### src/rtl/aww_types_pkg.sv
// Shared pipeline types: register indices, stall status and sequencer state.
package aww_types_pkg;

  localparam int unsigned WORD_W_DEF = 32;
  localparam int unsigned REG_W      = 5;
  localparam int unsigned STALL_W    = 3;

  typedef logic [WORD_W_DEF-1:0] word_t;
  typedef logic [REG_W-1:0]      regbits_t;

  typedef enum logic [STALL_W-1:0] {
    NO_STALL    = 3'd0,
    IFID_STALL  = 3'd1,
    IDEX_STALL  = 3'd2,
    EXMEM_STALL = 3'd3,
    FULL_STALL  = 3'd4
  } pipe_stall_t;

  typedef enum logic [1:0] {
    RUN    = 2'd0,
    DRAIN  = 2'd1,
    HALTED = 2'd2
  } seq_state_t;

endpackage

### src/rtl/pipeline_sequencer_hazard_detect.sv
// Load-use comparator: an in-flight load targets a source of the decoding instruction.
module hazard_detect
  import aww_types_pkg::*;
(
  input  logic       idex_DataRead,
  input  logic [4:0] idex_wsel,
  input  logic [4:0] ifid_rs,
  input  logic [4:0] ifid_rt,
  output logic       lu_hazard
);

  // $0 is hardwired to zero, so a load into it never creates a dependency
  always_comb begin
    lu_hazard = idex_DataRead && (idex_wsel != regbits_t'(0)) &&
                ((idex_wsel == ifid_rs) || (idex_wsel == ifid_rt));
  end

endmodule

### src/rtl/pipeline_sequencer.sv
// Central stall/flush/halt controller for the five-stage pipeline.
module pipeline_sequencer
  import aww_types_pkg::*;
#(
  parameter int unsigned WORD_W = 32
) (
  input  logic              CLK,
  input  logic              nRST,
  input  logic              ihit,
  input  logic              dhit,
  input  logic              exmem_mem_req,
  input  logic              exmem_Halt,
  input  logic              idex_DataRead,
  input  logic [4:0]        idex_wsel,
  input  logic [4:0]        ifid_rs,
  input  logic [4:0]        ifid_rt,
  input  logic              ex_redirect,
  output logic              pc_en,
  output logic              ifid_en,
  output logic              idex_en,
  output logic              exmem_en,
  output logic              memwb_en,
  output logic              ifid_flush,
  output logic              idex_flush,
  output logic              memwb_flush,
  output logic [2:0]        stall,
  output logic              halt,
  output logic [WORD_W-1:0] stall_cycles
);

  seq_state_t  state, state_next;
  pipe_stall_t stall_sel;
  logic        lu_hazard;
  logic        dmem_wait;

  hazard_detect u_hazard_detect (
    .idex_DataRead (idex_DataRead),
    .idex_wsel     (idex_wsel),
    .ifid_rs       (ifid_rs),
    .ifid_rt       (ifid_rt),
    .lu_hazard     (lu_hazard)
  );

  assign dmem_wait = exmem_mem_req && !dhit;
  assign stall     = 3'(stall_sel);

  // State register
  always_ff @(posedge CLK) begin
    if (!nRST) state <= RUN;
    else       state <= state_next;
  end

  // Next-state: a halt reaching EX/MEM drains one cycle, then parks
  always_comb begin
    state_next = state;
    case (state)
      RUN:     if (!dmem_wait && exmem_Halt) state_next = DRAIN;
      DRAIN:   state_next = HALTED;
      HALTED:  state_next = HALTED;
      default: state_next = RUN;
    endcase
  end

  // Enables, flushes and status; the RUN branch is an ordered priority chain
  always_comb begin
    pc_en       = 1'b0;
    ifid_en     = 1'b0;
    idex_en     = 1'b0;
    exmem_en    = 1'b0;
    memwb_en    = 1'b0;
    ifid_flush  = 1'b0;
    idex_flush  = 1'b0;
    memwb_flush = 1'b0;
    stall_sel   = FULL_STALL;
    if (nRST && state == RUN) begin
      if (dmem_wait) begin
        memwb_en    = 1'b1;
        memwb_flush = 1'b1;
        stall_sel   = EXMEM_STALL;
      end else if (exmem_Halt) begin
        memwb_en  = 1'b1;
        stall_sel = FULL_STALL;
      end else if (ex_redirect) begin
        {pc_en, ifid_en, idex_en, exmem_en, memwb_en} = '1;
        ifid_flush = 1'b1;
        idex_flush = 1'b1;
        stall_sel  = NO_STALL;
      end else if (lu_hazard) begin
        {idex_en, exmem_en, memwb_en} = '1;
        idex_flush = 1'b1;
        stall_sel  = IFID_STALL;
      end else if (!ihit) begin
        {ifid_en, idex_en, exmem_en, memwb_en} = '1;
        ifid_flush = 1'b1;
        stall_sel  = IFID_STALL;
      end else begin
        {pc_en, ifid_en, idex_en, exmem_en, memwb_en} = '1;
        stall_sel = NO_STALL;
      end
    end
  end

  // Sticky halt, set as DRAIN hands over to HALTED
  always_ff @(posedge CLK) begin
    if (!nRST)              halt <= 1'b0;
    else if (state == DRAIN) halt <= 1'b1;
  end

  // Saturating count of RUN cycles in which the PC is held
  always_ff @(posedge CLK) begin
    if (!nRST) begin
      stall_cycles <= '0;
    end else if (state == RUN && !pc_en && stall_cycles != '1) begin
      stall_cycles <= stall_cycles + WORD_W'(1);
    end
  end

endmodule

### config.mk
export PLATFORM = ihp-sg13g2
export DESIGN_NAME = pipeline_sequencer
export DESIGN_NICKNAME = d
export VERILOG_FILES = /design/src/rtl/aww_types_pkg.sv /design/src/rtl/pipeline_sequencer_hazard_detect.sv /design/src/rtl/pipeline_sequencer.sv
export SDC_FILE = /design/constraint.sdc
export NUM_CORES = 1
export LEC_CHECK = 0
export ABC_AREA = 0
export BUFFER_PORTS_ARGS = -buffer_cell sg13g2_buf_1
export CAP_MARGIN = 20
export CORE_ASPECT_RATIO = 0.7
export CORE_MARGIN = 24
export CORE_UTILIZATION = 25
export CTS_BUF_LIST = sg13g2_buf_16
export DETAILED_ROUTE_END_ITERATION = 7
export PLACE_DENSITY = 0.46
export SLEW_MARGIN = 20
export SYNTH_ARGS = -nofsm -noshare
export SYNTH_HDL_FRONTEND = slang
export SYNTH_SLANG_ARGS = --single-unit
### constraint.sdc
create_clock -name CLK -period 1.7 [get_ports CLK]
set_input_delay 0.34 -clock CLK [delete_from_list [all_inputs] [get_ports CLK]]
set_output_delay 0.34 -clock CLK [all_outputs]
set_load 0.01 [all_outputs]
## Yosys cells after proc, flatten, opt, wreduce, memory -nomap -nowiden

Cells that the tools add are included.

| word-level totals | value |
|---|---|
| register bits | 35 |
| bits of input ports | 23 |
| output and inout bits | 44 |
| logic and storage cells | 60 |

| operators by class | value |
|---|---|
| add/subtract/negate cells | 1 |
| equal/unequal tests | 6 |
| mux-type cells | 36 |
| reductions and logical operators | 14 |

Operator list:

| operator | count |
|---|---|
| adder 32 x 1 -> 32 bit (second input constant) | 1 |
| inequality test 32 bit (second input constant) | 1 |
| 2-to-1 mux 1 bit | 31 |
| equality test 5 bit | 2 |
| 2-to-1 mux 3 bit | 3 |
| logical AND 1 bit | 7 |
| nonzero test 5 bit | 1 |
| case mux 2 bit (2 select lines) | 1 |
| logical NOT 1 bit | 3 |
| equality test 2 x 1 -> 1 bit (second input constant) | 1 |
| equality test 2 bit (second input constant) | 1 |
| logical NOT 2 bit | 1 |
| 2-to-1 mux 2 bit | 1 |
| inequality test 2 bit (second input constant) | 1 |
| OR reduction 2 bit | 1 |
| logical OR 1 bit | 1 |

## Depth between registers and ports, before layout

Gate-level depths: netlist of the first run.

| depth | value |
|---|---|
| depth in word-level cells | 11 |
| mapped depth | 10 |
| gate-level depth less buffers | 6 |

## Modules after synthesis

A second synthesis of the first run with hierarchy kept.

| second synthesis, totals | value |
|---|---|
| cell total of the unflattened synthesis | 261 |
| area, all modules | 4053.4 µm² |

By module, submodules not included:

| module | times used | cells each | area an instance (µm²) | sequential area each (µm²) |
|---|---|---|---|---|
| pipeline_sequencer | 1 | 244 | 3824.8 | 1714.6 |
| hazard_detect | 1 | 17 | 228.6 | 0.0 |

## Worst setup path before layout of the first run

No wires, ideal clock.

| timing path | value |
|---|---|
| path kind | register to register |
| start point | register stall_cycles[3] |
| end point | register stall_cycles[29] |
| arrival time | 1.379 ns |
| required time | 1.562 ns |
| setup slack | 0.183 ns |
| cell stages (with the launch flop) | 11 |
| buffers on the path | 4 |
| cell sequence | dfrbpq_1 and4_1 buf_8 and4_2 buf_8 nand4_1 o21ai_1 buf_2 buf_8 nand4_1 a221oi_1 |

| on the way | value |
|---|---|
| longest elaborated chain between the ends | 2 |
| elaborated cells on any way between the ends | 3 |

Ends and longest elaborated chain:

| what | line | RTL |
|---|---|---|
| start, declared | pipeline_sequencer.sv:28 | `output logic [WORD_W-1:0] stall_cycles` |
| start signal, assigned | pipeline_sequencer.sv:114 | `stall_cycles <= stall_cycles + WORD_W'(1);` |
| parallel branches: the longest is 2 deep, another holds adder 32 x 1 -> 32 bit | -- |  |

Several ways; the timed one is not identified.
A chain may end at the register's enable or synchronous reset.

## Worst setup path after layout of the first run

| timing path | value |
|---|---|
| start point | input idex_wsel[4] |
| end point | output pc_en |

| on the way | value |
|---|---|
| longest elaborated chain between the ends | 8 |
| elaborated cells on any way between the ends | 11 |

Ends and longest elaborated chain:

| what | line | RTL |
|---|---|---|
| start, declared | pipeline_sequencer.sv:14 | `input logic [4:0] idex_wsel,` |
| equality test 5 bit / nonzero test 5 bit (equally long branches) | pipeline_sequencer_hazard_detect.sv:15, pipeline_sequencer_hazard_detect.sv:14 |  |
| logical OR 1 bit / logical AND 1 bit (equally long branches) | pipeline_sequencer_hazard_detect.sv:15, pipeline_sequencer_hazard_detect.sv:14 |  |
| logical AND 1 bit (*) | pipeline_sequencer_hazard_detect.sv:14 | `lu_hazard = idex_DataRead && (idex_wsel != regbits_t'(0)) &&` |
| 2-to-1 mux 1 bit (*) | pipeline_sequencer.sv:88 | `end else if (lu_hazard) begin` |
| 2-to-1 mux 1 bit (*) | pipeline_sequencer.sv:83 | `end else if (ex_redirect) begin` |
| 2-to-1 mux 1 bit (*) | pipeline_sequencer.sv:80 | `end else if (exmem_Halt) begin` |
| 2-to-1 mux 1 bit (*) | pipeline_sequencer.sv:76 | `if (dmem_wait) begin` |
| 2-to-1 mux 1 bit (*) | pipeline_sequencer.sv:75 | `if (nRST && state == RUN) begin` |
| end, declared | pipeline_sequencer.sv:18 | `output logic pc_en,` |

Mark *: on every way between the ends. The rest lies on a longest branch, timed or not.

==> results of run 1 <==
-- layout by cell type, fill, tap and decap left out, drive strengths merged --
cell	netlist	final
nor3	8	8
a21o	14	14
a21oi	20	20
nand2b	2	2
a22oi	2	2
and3	2	2
or3	2	2
mux2	13	13
a221oi	3	3
inv	26	31
or2	1	1
and4	11	11
nor2	26	26
dfrbpq	35	35
nor4	2	2
tiehi	1	35
nand2	8	8
and2	19	19
buf	16	103
xnor2	2	2
nand4	13	13
nor2b	3	3
o21ai	4	4
xor2	10	10
nand3	22	22
-- per-stage QoR --
step / hold slack [ps] / util [%]
4_1_cts: 327.0 / 34.16
3_5_place_dp: 320.8 / 31.33
2_1_floorplan: 308.4 / -
6_report: 316.1 / 34.25
3_3_place_gp: 311.5 / 31.33
5_1_grt: 346.5 / 34.25
-- final cells by class --
class,count,area [um^2]
fillers,1030,10150
multi-input cells,187,1999
flip-flops and latches,35,1715
repair buffers,94,740.3
clock buffers,9,408.2
tie cells,35,254.0
inverters,26,141.5
clock inverters,5,27.22
-- how the worst min path moves through the flow --
| stage | from | to | slack, ps | cells past startpoint |
|---|---|---|---|---|
| after floorplan | state[0]$_SDFFE_PN0P_ | state[1]$_SDFFE_PN0P_ | 310 | 2 |
| after global placement | stall_cycles[31]$_SDFFE_PN0P_ | stall_cycles[31]$_SDFFE_PN0P_ | 310 | 2 |
| after detailed placement | stall_cycles[31]$_SDFFE_PN0P_ | stall_cycles[31]$_SDFFE_PN0P_ | 320 | 2 |
| after CTS | stall_cycles[31]$_SDFFE_PN0P_ | stall_cycles[31]$_SDFFE_PN0P_ | 330 | 2 |
| after global routing | stall_cycles[31]$_SDFFE_PN0P_ | stall_cycles[31]$_SDFFE_PN0P_ | 350 | 2 |
| final | stall_cycles[31]$_SDFFE_PN0P_ | stall_cycles[31]$_SDFFE_PN0P_ | 320 | 2 |
-- report_power, final --
group          switching, mW  internal [mW]
Sequential           0.00658           1.14
Clock                  0.309          0.776
Combinational          0.106         0.0807
Total                  0.421           1.99
-- repair_timing --
item,in CTS,in global routing
resized for setup,0,4
setup endpoints to repair,0,8
setup buffers,0,0
-- worst max-delay path: stages --
cell and delay (ps):
buf_1 90, xor2_1 110, nor3_1 110, a22oi_1 150
nor2b_2 120, a21o_1 150, a21oi_1 40, buf_1 100
-- per-layer routing --
layer   up-vias  global-route usage [%]  wire (um)
Metal5        -                       0          0
Metal4        0                       0         16
Metal3        6                   7.258       4500
Metal2      910                   9.584       4685
Metal1     1159                       -          -
-- sequential cells by signal (all words and copies together), names as in the netlist --
name          flops
halt              1
stall_cycles     32
state             2
-- kinds of logic (layout without fill, tap and decap cells) --
kind of cell	Yosys count	in the layout	synth area share, %
simple gates	119	119	27.86
compound gates	43	43	11.45
buf+inv	42	134	7.710
flops	35	35	42.61
mux	13	13	5.861
xor+xnor	12	12	4.328
other cells	1	35	0.1803
==> results.toml, run 1 <==
[setup_path]
crit_start = "idex_wsel[4]"
start_kind = "input port"
cp-end-kind = "output pin"
r2r-start = "stall_cycles[3]$_SDFFE_PN0P_"
path_max_fanout = 4
reg2reg_depth = 7
reg2reg_slack_ps = 160
setup.worst_path.end = "pc_en"
critical_path_class = "input port to output pin"
reg2reg_to = "stall_cycles[29]$_SDFFE_PN0P_"
arrival_ps = 1210
required_ps = 1360

[clock_network]
clk_latency_ps = 160
cts_tree = "done"
hold_buffers = 0
clock_sinks = 35
cts_made_buffers = 9
cts-root-buf = "buf_16"
clk_pin_slew_worst_paths_ps = 20
h-tree-depth = 3
clk_path_buf_depth = 2

[final_layout]
design_area_um2 = 5285
drive_above_1_share_pct = 4.348
antennaDiodeCount = 0
final_cells = 391
syn_to_final_growth_pct = 31.33
nNetsFinal = 411

[routing]
drc = 0
wl_per_cell_um = 23.54
vias = 2075
via_per_inst = 5.307
dr.pass1.iters = 4
routed_wl_mm = 9.203
drtIter0Drc = 85
antenna_left = 0

[sta]
hold_violations = 0
slew_violations = 0
worst_pin_slew_ps = 241.9
finalWorstSetupSlack_ps = 151.2
fin_crit_sh_pct = 91.11
slew_headroom_pct = 90.35
skew_ps = 1.632
rsz0062_at_grt = "no"
max_freq_mhz = 645.7
finalSetupTns_ps = 0
finalSetupViolations = 0
drv_fanout = 0
period_needed_ps = 1549

[run_status]
status = "complete, no violations"

[global_route]
grt_pass1_vias = 2226
antenna_found_initial = 0
gr-usage-all-layers_pct = 4.158
grt_pass1_wl_mm = 14.35
overflow = 0
grt_max_degree = 9

[floorplanning]
io_pins = 67
fp-row-count = 27
n_tap_cell = 0
core_um2 = 15430
die_w_um = 199.6
dieArea_um2 = 30780
die_h_um = 154.2
initial_utilization_pct = 26.08

[synth]
yosysMostFrequentCell = "dfrbpq_1"
yosysTopAreaCellShare_pct = 42.61
synth_area_um2 = 4024
syn_inst = 265
avgSynthCellArea_um2 = 15.19
synth.top_cells.by_area = "dfrbpq_1, mux2_1, nand3_1"
synth_top_cells_by_count = "dfrbpq_1, inv_1, nor2_1"
ys_types = 28
yosysTopAreaCell = "dfrbpq_1"
synth_ff_type = "dfrbpq_1"
ys_ff_latch = 35
ys_warn_count = 1
ys_seq_area_share_pct = 42.61

[place]
place_area_um2 = 4835
place_inst = 377
place.gp.congestion = 0.5657
place.detailed.hpwl_mm = 7.487
port_buffers = 66
dp_slack_ps = 30.47

[run]
drv_cap = 0

[power_and_ir_drop]
finalPower_mw = 2.417
p_per_area_nw_per_um2 = 457.3
ir_drop_mv = 6.024
p_leak_nw = 654.7

[hold_path]
hp-class = "flop to flop"
(Power assumes the default switching activity.)
==> inputs of run 2 (changes only) <==
CORE_MARGIN = 20   (was 24)
CORE_UTILIZATION = 54   (was 25)
PLACE_DENSITY = 0.85   (was 0.46)
==> results.toml, run 2 (same netlist as run 1, synthesis figures left out) <==
[run_status]
status = "complete, no violations"

[final_layout]
regMostFlops = "stall_cycles"
largest_register_ffs = 32
syn_to_final_growth_pct = 28.85
drive_above_1_share_pct = 4.987
seq_area_um2 = 1715
multi_input_area_um2 = 1998
layout_common_cells = "buf_1, dfrbpq_1, tiehi, inv_1, nor2_1"
final_common_cell = "buf_1"
nNetsFinal = 401
fillers = 323
reg_top3 = "stall_cycles x32, state x2, halt x1"
antennaDiodeCount = 0

[hold_path]
worstHoldEndpoint = "halt$_SDFFE_PN0P_"
hp-class = "flop to flop"
hold_start = "halt$_SDFFE_PN0P_"
hold_path_depth = 2

[global_route]
antenna_found_initial = 0
grt_pass1_wl_mm = 13.38
grt_pass1_vias = 2170
grt_max_degree = 9
overflow = 0
gr-usage-all-layers_pct = 7.392

[routing]
drtIter0Drc = 102
antenna_left = 0
wl_per_cell_um = 21.59
routed_wl_mm = 8.227
drc = 0
dr.pass1.iters = 4
via_per_inst = 5.491
metal2Wirelength_mm = 4.430
vias = 2092
wl_metal4_um = 169
routed-wl-metal3_mm = 3.627

[floorplanning]
core_um2 = 6989
io_pins = 67
fp-row-count = 18
dieArea_um2 = 16070
die_h_um = 112.2
initial_utilization_pct = 57.58
die_w_um = 143.2
n_tap_cell = 0

[setup_path]
start_kind = "input port"
r2r-start = "stall_cycles[5]$_SDFFE_PN0P_"
reg2reg_slack_ps = 130
reg2reg_to = "stall_cycles[19]$_SDFFE_PN0P_"
arrival_ps = 1650
required_ps = 1740
reg2reg_depth = 8
critical_path_class = "input port to flop"
cp-end-kind = "flop"
path_max_fanout = 6

[clock_network]
clk_latency_ps = 160
cts_tree = "done"
clock_sinks = 35
hold_buffers = 0
cts_made_buffers = 9
cts-root-buf = "buf_16"
clk_path_buf_depth = 2
clk_pin_slew_worst_paths_ps = 20
h-tree-depth = 3

[sta]
drv_fanout = 0
slew_violations = 0
finalSetupViolations = 0
max_freq_mhz = 619.5
skew_ps = 2.068
fin_crit_sh_pct = 94.95
period_needed_ps = 1614
worst_pin_slew_ps = 240.1
slew_headroom_pct = 90.42
whs_ps = 323.6
hold_violations = 0

[power_and_ir_drop]
p_leak_nw = 140.4
finalPower_mw = 2.374
p_per_area_nw_per_um2 = 457.8
ir_drop_mv = 4.852

[place]
place.detailed.hpwl_mm = 6.810
port_buffers = 66
place.gp.congestion = 0.4991

[run]
drv_cap = 0
-- run 2: cell types whose count changed in the layout (fill, tap and decap cells not counted), sizes merged --
cell,previous run,this run
buf,103,93
-- run 2: per-stage QoR --
stage / util [%] / TNS, ps / cell area [um^2] / setup slack [ps] / std cells
floorplan: - / 0 / 4271 / 183.0 / 299
global placement: 67.60 / 0 / 4725 / 45.24 / 365
detailed placement: 67.60 / -283.7 / 4725 / -52.86 / 365
CTS: 73.83 / 0 / 5160 / 22.66 / 379
global route: 74.20 / -144.4 / 5186 / -25.91 / 381
finish: 74.20 / 0 / 5186 / 85.91 / 381
-- run 2: where the power goes --
part | internal [mW] | total (mW) | switching [mW]
Combinational | 0.0678 | 0.167 | 0.0993
Clock | 0.776 | 1.06 | 0.281
Sequential | 1.14 | 1.15 | 0.0120
Total | 1.98 | 2.37 | 0.392
-- run 2: worst max-delay path: stages --
cell and delay (ps):
buf_1 100, xor2_1 130, nor3_1 140, a22oi_1 160, a221oi_1 220, buf_4 170
buf_1 80, nand4_1 150, mux2_1 170
-- run 2: final cells by class --
type / count / share of cell area [%]
Clock inverter: 5 / 0.5248
Tie cell: 35 / 4.899
Clock buffer: 9 / 7.873
Inverter: 26 / 2.729
Timing Repair Buffer: 84 / 12.39
Multi-Input combinational cell: 187 / 38.52
Sequential cell: 35 / 33.07
-- run 2: layer usage --
layer / GRT usage, % / part of all wire, %
Metal2: 18.91 / 54
Metal3: 11.50 / 44
Metal4: 0 / 2.1
Metal5: 0 / 0
-- run 2: repair_timing --
| action | in CTS | in global routing |
|---|---|---|
| endpoints found under the hold margin | 0 | 0 |
| setup endpoints to repair | 0 | 11 |
| resized for setup | 0 | 5 |
| setup buffers | 0 | 2 |
-- run 2: worst max path at each step --
stage | start | end | slack, ps
after floorplan | stall_cycles[3]$_SDFFE_PN0P_ | stall_cycles[29]$_SDFFE_PN0P_ | 180
after global placement | idex_wsel[4] | stall_cycles[15]$_SDFFE_PN0P_ | 50
after detailed placement | idex_wsel[3] | stall_cycles[12]$_SDFFE_PN0P_ | -50
after CTS | idex_wsel[3] | ifid_flush | 20
after global routing | idex_wsel[3] | ifid_flush | -30
final | idex_wsel[3] | stall_cycles[13]$_SDFFE_PN0P_ | 90
==> inputs of run 3 (changes only) <==
BUFFER_PORTS_ARGS = unset   (was -buffer_cell sg13g2_buf_1)
CORE_UTILIZATION = 60   (was 54)
DONT_BUFFER_PORTS = 1   (was unset)
PLACE_DENSITY = 0.81   (was 0.85)
clock period = 1.49 ns   (was 1.7 ns; I/O delays follow)
==> results.toml, run 3 (same netlist as run 1, synthesis figures left out) <==
[sta]
rsz0062_at_grt = "yes"
hold_violations = 0
finalSetupViolations = 0
whs_ps = 235.9
max_freq_mhz = 681.3
fin_crit_sh_pct = 98.51
worst_pin_slew_ps = 249.3
drv_fanout = 0
skew_ps = 2.604
slew_headroom_pct = 90.06
slew_violations = 0
period_needed_ps = 1468

[final_layout]
antennaDiodeCount = 0
multi_input_area_um2 = 2018
syn_to_final_growth_pct = 24.30
nNetsFinal = 367
largest_register_ffs = 32
regMostFlops = "stall_cycles"
fillers = 268
layout_common_cells = "buf_1, tiehi, inv_1, dfrbpq_1, nor2_1"
final_common_cell = "buf_1"
seq_area_um2 = 1718
drive_above_1_share_pct = 6.877
reg_top3 = "stall_cycles x32, state x2, halt x1"
final_cells = 349

[global_route]
grt_pass1_vias = 2062
grtUsagemetal3_pct = 11.88
use_metal4_pct = 0.09236
grt_pass1_wl_mm = 13.01
overflow = 0
antenna_found_initial = 0
gr-usage-all-layers_pct = 7.579
grtUsagemetal2_pct = 19.24
grt_max_degree = 20
busiest_layer = "Metal2"

[floorplanning]
initial_utilization_pct = 64.27
core_um2 = 6261
dieArea_um2 = 14960
fp-row-count = 17
die_w_um = 137.9
die_h_um = 108.5
io_pins = 67
n_tap_cell = 0

[power_and_ir_drop]
combPwrFrac_pct = 6.7
p_per_area_nw_per_um2 = 541.8
swShare_pct = 16.34
p_leak_nw = 107.8
p_int_mw = 2.267
p_sw_mw = 0.4429
ir_drop_mv = 6.590
clockPowerShare_pct = 45.0
sequentialPowerShare_pct = 48.2
finalPower_mw = 2.710

[routing]
drc = 0
metal2Wirelength_mm = 4.394
wl_per_cell_um = 23.44
antenna_left = 0
dr.pass1.iters = 4
routed-wl-metal3_mm = 3.592
via_per_inst = 5.682
routed_wl_mm = 8.182
wl_metal4_um = 195
vias = 1983
drtIter0Drc = 65

[setup_path]
start_kind = "flop"
path_buf_inv = 2
slowest_delay_ps = 230
required_ps = 1530
critical_path_class = "flop to flop"
arrival_ps = 1510
critical-path-top-delay-family = "simple AND/OR/NAND/NOR gates"
cp_slowest_cell = "and4_2"
crit_chain = "and4_1 > and4_2 > nand4_1 > o21ai_1 > buf_1 > buf_1 > nand4_1 > mux2_1"
cp-end-kind = "flop"
path_max_fanout = 5

[clock_network]
hold_buffers = 0
cts_made_buffers = 9
clk_path_buf_depth = 2
clock_sinks = 35
clk_pin_slew_worst_paths_ps = 20
cts-root-buf = "buf_16"
h-tree-depth = 3
clk_latency_ps = 160
cts_tree = "done"

[place]
place_inst = 328
place.gp.congestion = 0.6171
place.detailed.hpwl_mm = 6.543
port_buffers = 0

[run]
drv_cap = 0

[hold_path]
hp-class = "input port to flop"

[run_status]
status = "complete, no violations"
## run 3: path summary, 6_finish.rpt
kind                                      from                       endpoint  slack [ps]  depth (start not counted)
setup / recovery  stall_cycles[4]$_SDFFE_PN0P_  stall_cycles[28]$_SDFFE_PN0P_          20                          8
hold / removal                            nRST              halt$_SDFFE_PN0P_         240                          2
setup reg to reg  stall_cycles[4]$_SDFFE_PN0P_  stall_cycles[28]$_SDFFE_PN0P_          20                          8
hold reg to reg          state[0]$_SDFFE_PN0P_          state[1]$_SDFFE_PN0P_         350                          2
## run 3: per-stage QoR
stage	area [um^2]	setup slack, ps	util [%]	setup TNS, ps
after floorplan	4275	2.204	-	0
after global placement	4483	54.39	71.60	0
after detailed placement	4483	-59.96	71.60	-270.6
after CTS	4937	29.20	78.85	0
after global routing	5002	-36.25	79.89	-155.6
final	5002	22.24	79.89	0
## run 3: cell type report
type	count	area share [%]
clock buffers	9	8.161
clock inverters	7	0.7617
inverters	26	2.829
multi-input cells	187	40.33
flip-flops and latches	35	34.35
tie cells	35	5.078
repair buffers	50	8.487
## run 3: power by group through the flow
stage / logic [mW] / clock network (mW) / registers (mW)
global route: 0.204 / 1.28 / 1.31
finish: 0.182 / 1.22 / 1.31
global placement: 0.171 / 0 / 1.32
CTS: 0.180 / 1.24 / 1.31
detailed placement: 0.177 / 0 / 1.32
floorplan: 0.105 / 0 / 1.32
## run 3: metal layers
metal   up-vias  part of all wire (%)
Metal5        -                     0
Metal4        0                   2.4
Metal3       40                    44
Metal2      874                    54
Metal1     1069                     -
## run 3: repair_timing
action | in CTS | in global routing
endpoints found under the hold margin | 0 | 0
resized for setup | 2 | 7
endpoints found under the setup margin | 4 | 21
setup buffers | 0 | 5
pin swaps | 0 | 10
## run 3: worst register-to-register path, delay by kind of cell, from the launching register on
family / cells / stage delay [ps]
AO/OA/AOI/OAI: 1 / 160
buffers and inverters: 2 / 190
flip-flops: 1 / 180
multiplexers: 1 / 160
AND/OR/NAND/NOR: 4 / 660
